[src/rtl/seg_scan.sv]
// Multiplexed hex seven-segment scanner with frame-synchronous double-buffered load.
// Optional leading-zero blanking: define SEG_SCAN_LZ_BLANK_EN.
module seg_scan #(
  parameter int DIGITS = 4,
  parameter int DIV    = 50000
) (
  input  logic                  clk,
  input  logic                  rst_n,
  input  logic                  load,
  input  logic [4*DIGITS-1:0]   data_in,
  input  logic [DIGITS-1:0]     dp_in,
  output logic [7:0]            seg,
  output logic [DIGITS-1:0]     an,
  output logic                  frame_tick
);

  localparam int PW = (DIV > 1) ? $clog2(DIV) : 1;
  localparam int IW = (DIGITS > 1) ? $clog2(DIGITS) : 1;

  logic [PW-1:0]         pcnt;
  logic [IW-1:0]         idx;
  logic                  pend_v;
  logic [4*DIGITS-1:0]   pend_data;
  logic [DIGITS-1:0]     pend_dp;
  logic [4*DIGITS-1:0]   disp_data;
  logic [DIGITS-1:0]     disp_dp;
  logic                  wrap_q;

  logic                  tick;
  logic                  last;
  logic                  wrap;
  logic [3:0]            nib;
  logic [6:0]            glyph;

  assign tick = (pcnt == PW'(DIV - 1));
  assign last = (idx == IW'(DIGITS - 1));
  assign wrap = tick & last;
  assign nib  = disp_data[4*int'(idx) +: 4];

  function automatic logic [6:0] dec7(input logic [3:0] n);
    logic [6:0] s;
    case (n)
      4'h0: s = 7'h3F;
      4'h1: s = 7'h06;
      4'h2: s = 7'h5B;
      4'h3: s = 7'h4F;
      4'h4: s = 7'h66;
      4'h5: s = 7'h6D;
      4'h6: s = 7'h7D;
      4'h7: s = 7'h07;
      4'h8: s = 7'h7F;
      4'h9: s = 7'h6F;
      4'hA: s = 7'h77;
      4'hB: s = 7'h7C;
      4'hC: s = 7'h39;
      4'hD: s = 7'h5E;
      4'hE: s = 7'h79;
      default: s = 7'h71;
    endcase
    return s;
  endfunction

`ifdef SEG_SCAN_LZ_BLANK_EN
  logic [DIGITS-1:0] blank;
  logic              zrun;

  // Zero run from the top digit down; digit 0 always shows.
  always_comb begin
    blank = '0;
    zrun  = 1'b1;
    for (int k = DIGITS - 1; k >= 0; k--) begin
      zrun     = zrun & (disp_data[4*k +: 4] == 4'h0);
      blank[k] = zrun & (k != 0);
    end
  end

  assign glyph = blank[idx] ? 7'h00 : dec7(nib);
`else
  assign glyph = dec7(nib);
`endif

  always_ff @(posedge clk or negedge rst_n) begin
    if (!rst_n) begin
      pcnt       <= '0;
      idx        <= '0;
      pend_v     <= 1'b0;
      pend_data  <= '0;
      pend_dp    <= '0;
      disp_data  <= '0;
      disp_dp    <= '0;
      wrap_q     <= 1'b0;
      seg        <= 8'h00;
      an         <= '0;
      frame_tick <= 1'b0;
    end else begin
      pcnt <= tick ? '0 : pcnt + 1'b1;
      if (tick) idx <= last ? '0 : idx + 1'b1;

      if (wrap) begin
        if (load) begin
          disp_data <= data_in;
          disp_dp   <= dp_in;
        end else if (pend_v) begin
          disp_data <= pend_data;
          disp_dp   <= pend_dp;
        end
        pend_v <= 1'b0;
      end else if (load) begin
        pend_data <= data_in;
        pend_dp   <= dp_in;
        pend_v    <= 1'b1;
      end

      // frame_tick lines up with an returning to digit 0
      wrap_q     <= wrap;
      frame_tick <= wrap_q;
      an         <= DIGITS'(1) << idx;
      seg        <= {disp_dp[idx], glyph};
    end
  end

endmodule

[config.mk]
export PLATFORM = asap7
export DESIGN_NAME = seg_scan
export DESIGN_NICKNAME = d
export VERILOG_FILES = /design/src/rtl/seg_scan.sv
export SDC_FILE = /design/constraint.sdc
export NUM_CORES = 1
export LEC_CHECK = 0
export BUFFER_PORTS_ARGS = -buffer_cell BUFx2_ASAP7_75t_R
export CAP_MARGIN = 20
export CORE_AREA = 0.8 0.8 11.2 16.6
export CORNER = WC
export DETAILED_ROUTE_END_ITERATION = 7
export DIE_AREA = 0 0 12 17.4
export GPL_ROUTABILITY_DRIVEN = 0
export PLACE_DENSITY = 0.62
export SLEW_MARGIN = 25
export SYNTH_ARGS = -nofsm -noshare
export SYNTH_HDL_FRONTEND = slang
export SYNTH_SLANG_ARGS = --single-unit
[constraint.sdc]
# times in ps, capacitances in fF
create_clock -name clk -period 1150 [get_ports clk]
set_clock_uncertainty 15 [all_clocks]
set_input_delay 230 -clock clk [delete_from_list [all_inputs] [get_ports clk]]
set_output_delay 230 -clock clk [all_outputs]
set_load 1 [all_outputs]
# ---- After elaboration in Yosys (flattened, before gate mapping)
# Memory sizes are Yosys's and may differ from the RTL's. A register that Yosys moved wholly into a read port is not among the register bits.
# Cells that the tools add are included.
# Widths: inputs -> output; s select.
dict set report totals {
  regBits 73
  latchBits 0
  mem_bits_rw 0
  romBits 112
  in_bits 23
  output_inout_bits 13
  wordCells 36
  n_memories 1
}
# memory depth word_bits rd rd_ports_with_merged_regs wr line
set mem_list {}
lappend mem_list {{(no name shown)} 16 7 1 1 0 42} ;# case (n)
dict set report classes {
  add_sub_neg 2
  n_mul 0
  n_div 0
  magnitude_cmp 1
  eq_ne 2
  n_shift 2
  n_mux 10
  bitwise_logic 2
  n_reduce_logical 5
}
# op n
set ops {}
lappend ops {{$mux 16} 3}
lappend ops {{$add 16x1->16 const B} 1}
lappend ops {{$eq 16x16->1 const B} 1}
lappend ops {{$shiftx 16x5->4} 1}
lappend ops {{$mux 4} 2}
lappend ops {{$reduce_and 2->1} 2}
lappend ops {{$reduce_bool 2->1} 2}
lappend ops {{$shl 1x2->4 const A} 1}
lappend ops {{$lt 2x3->1 const B} 1}
lappend ops {{$mux 1} 3}
lappend ops {{$add 2x1->2 const B} 1}
lappend ops {{$bmux 1 s2} 1}
lappend ops {{$eq 2x2->1 const B} 1}
lappend ops {{$mux 2} 1}
lappend ops {{$and 1x1->1} 1}
lappend ops {{$logic_not 1->1} 1}
lappend ops {{$not 1->1} 1}

# ---- Logic depth before layout (Yosys ltp)
dict set report depth {
  word_depth 4
  depth_mapped 7
}

# ---- Worst setup path before layout
# No wires, ideal clock.
dict set report synth_path {
  kind {input -> register}
  startpoint {input port load}
  endpoint {register disp_data[4]}
  setup_ps 34.0
  arrival_ps 454.7
  path_slack_ps 646.3
  stages 6
  n_path_buf 1
  path_cell_list {INVx1 -> AND2x2 -> OR5x1 -> BUFx6f -> NAND2x1 -> OA21x2}
}
dict set report synth_via {
  elab_chain_len 2
}
# item line
set synth_lines {}
lappend synth_lines {{from (decl)} 9} ;# input logic load,
lappend synth_lines {{$reduce_bool 2->1 (no line)} -}
lappend synth_lines {{$reduce_and 2->1 (no line)} -}
lappend synth_lines {{to (signal assigned)} 101} ;# disp_data <= data_in;
lappend synth_lines {{to (signal assigned)} 104} ;# disp_data <= pend_data;
lappend synth_lines {{to (decl)} 25} ;# logic [4*DIGITS-1:0] disp_data;
# Several ways; a longest one is shown, not always the timed one.
# A chain may end at the register's enable or synchronous reset.

# ---- Worst setup path after layout
dict set report layout_path {
  startpoint {register pcnt[0]}
  endpoint {register pend_data[14]}
}
dict set report layout_via {
  elab_chain_len 4
}
# item line
set layout_lines {}
lappend layout_lines {{from (decl)} 20} ;# logic [PW-1:0] pcnt;
lappend layout_lines {{from (signal assigned)} 96} ;# pcnt <= tick ? '0 : pcnt + 1'b1;
lappend layout_lines {{$eq 16x16->1} 35} ;# assign tick = (pcnt == PW'(DIV - 1));
lappend layout_lines {{$and 1x1->1} 37} ;# assign wrap = tick & last;
lappend layout_lines {{$not 1->1 (no line)} -}
lappend layout_lines {{$reduce_and 2->1 (no line)} -}
lappend layout_lines {{to (signal assigned)} 109} ;# pend_data <= data_in;
lappend layout_lines {{to (decl)} 23} ;# logic [4*DIGITS-1:0] pend_data;
# No other way between the ends.

==> flow_summary.toml <==
[run_status]
status = "complete, no violations"

[route]
viasPerCell = 5.90
detailroute.wirelength.m4_um = 49
wl_m2_um = 327
drc = 0
drt_pass1_iterations = 3
m3_length_um = 491
drt_iter0_markers = 74
ant_nets = 0
wl_per_cell_um = 1.56
routed_wl_um = 900
vias = 3399

[placed_design]
post_dp_cell_area_um2 = 62.9
dp.cells = 561
hpwl_um = 689
port_buffers = 35

[clock_network]
ctsResizeCount = 0
cts_buffers = 9
cts_max_level = 3
path_clk_slew_ps = 33
clock_latency_ps = 90
cts_setup_buffers = 0
cts_hold_buf = 0
clockRootBuffer = "BUFx4"
cts.sinks = 73
cts_tree = "done"
clk_path_buf_depth = 2

[final_layout]
drive_gt1_share_pct = 30.0
fin_area_um2 = 64.7
diodes = 0
final_nets = 479
final_cells = 576
area_delta_synth_final_pct = 16.5
fillCellCount = 803
layout_common_cells = "DFFASRHQNx1, TIEHIx1, BUFx2"
seqCellArea_um2 = 27.7
multi_input_area_um2 = 23.9

[sta]
rsz0062_at_grt = "false"
hold_slack_ps = 53.3
fin_crit_ps = 582
worst_pin_slew_ps = 218
setup_viol = 0
maxSlewHeadroom_pct = 31.8
finalHoldViolCount = 0
max_freq_ghz = 1.72
fin_crit_sh_pct = 50.6
setup_tns_ps = 0
drv_slew = 0

[synth]
netlist_area_um2 = 55.5
yosys-top-cells-area = "DFFASRHQNx1, NAND2x1, OA21x2"
synth-xor-area-share_pct = 4.05
syn_area_per_cell_um2 = 0.157
synth_fa_ha_area_share_pct = 0.236
synth_top_area_share_pct = 49.9
synth_comb_area_leader = "compound AO/OA/AOI/OAI gates"
ys_types = 33
synth_simple_gate_area_share_pct = 18.3
ys_seq_area_share_pct = 49.9
synthCells = 354
synth_flop_cell = "DFFASRHQNx1"
synth_top_area_cell = "DFFASRHQNx1"
synth_warnings = 2
async_reset_ff_share_pct = 100
synth-compound-area-share_pct = 20.6
synth_seq_cells = 73

[die]
die_h_um = 17.4
rows = 58
core_area_um2 = 162
fp.dieArea_um2 = 209
io_pins = 36
start_util_pct = 34.2
die_x_um = 12

[critical_path]
r2r_cells = 5
r2r_end = "pend_data[14]"
critPathMaxFanout = 20
rrSetupSlack_ps = 568
start_kind = "flop"
path_class = "reg2reg"
cp_data_required_time_ps = 1190
worstPathArrival_ps = 622
r2r_start = "pcnt[0]"
critPathCaptureType = "flop"

[pwr]
finalPower_mw = 0.107
ir_worst_vdd_v = 0.000533
p_per_area_mw_per_mm2 = 1650
p_leak_nw = 570

[global_route]
grt_max_degree = 38
grt_pass1_vias = 3365
grt_pass1_wl_um = 1550
grt_overflow_total = 0
track_usage_pct = 5.59

[worst_hold_path]
worst_hold_path.endpoint = "frame_tick"
holdPathStages = 1
hold_path.startpoint = "wrap_q"
hold_class = "reg2reg"

[run]
maxCapViolCount = 0
==> synthesized netlist by cell type, types with 2 or more instances <==
library cell,count
AND2x2,13
AND2x4,2
AND3x1,5
AND4x1,4
AO21x1,15
AO21x2,9
AOI211x1,5
AOI21x1,10
AOI22x1,2
BUFx2,12
BUFx3,2
BUFx6f,7
DFFASRHQNx1,73
INVx1,35
NAND2x1,36
NOR2x1,19
OA211x2,7
OA21x2,24
OA22x2,3
OAI21x1,13
OAI22x1,8
OR2x2,7
OR3x1,7
OR4x1,14
OR5x1,2
XNOR2x2,10
XOR2x2,4
==> registers in the layout, summed over array words and instances, names as in the netlist, 2 cells and up <==
register / count
pend_data: 16
idx: 2
seg: 8
an: 4
pcnt: 16
disp_dp: 4
pend_dp: 4
disp_data: 16
==> worst max-delay path: stages (launching register included) <==
cell and delay, ps:
DFFASRHQNx1 120, OR4x1 100, OR3x1 59, OR4x1 129, AND2x4 85, OAI22x1 30
==> cell type report <==
class	count	share of cell area [%]
Tap cell	116	5.23
Clock buffer	14	2.55
Tie cell	73	4.94
Timing Repair Buffer	41	4.98
Clock inverter	1	0.135
Inverter	35	2.37
Multi-Input combinational cell	223	37.0
Sequential cell	73	42.8
==> through the flow <==
stage	worst slack, ps	util, %
6_report	568	39.8
5_1_grt	550	39.8
4_1_cts	567	39.8
3_5_place_dp	493	38.8
3_3_place_gp	497	38.5
2_1_floorplan	646	-
==> where the power goes <==
part / switching, mW / internal [mW]
Combinational: 0.00873 / 0.00796
Clock: 0.0192 / 0.0206
Sequential: 0.00229 / 0.0474
==> routing by layer <==
layer / up-vias / track usage, % / share of wire [%]
M7: - / 0 / 0
M6: 0 / 0 / 0
M5: 0 / 2.26 / 3.4
M4: 32 / 1.37 / 5.4
M3: 119 / 12.3 / 55
M2: 1929 / 11.2 / 36
M1: 1319 / - / -
==> kinds of logic after synthesis <==
logic type | Yosys count
and+or+nand+nor | 110
AOI/OAI and AO/OA | 98
DFF | 73
buffers and inverters | 57
xor gates and xnor gates | 14
adders and majority gates | 1
other | 1
==> how the worst max path moves through the flow <==
stage,start,to,slack [ps],cells past startpoint
5_1_grt,pcnt[0],pend_data[14],550,5
3_3_place_gp,load,disp_data[7],497,7
2_1_floorplan,load,disp_data[4],646,6
6_report,pcnt[0],pend_data[14],568,5
4_1_cts,pcnt[0],pend_data[12],567,5
3_5_place_dp,load,disp_data[0],493,7
(Power assumes the default switching activity.)
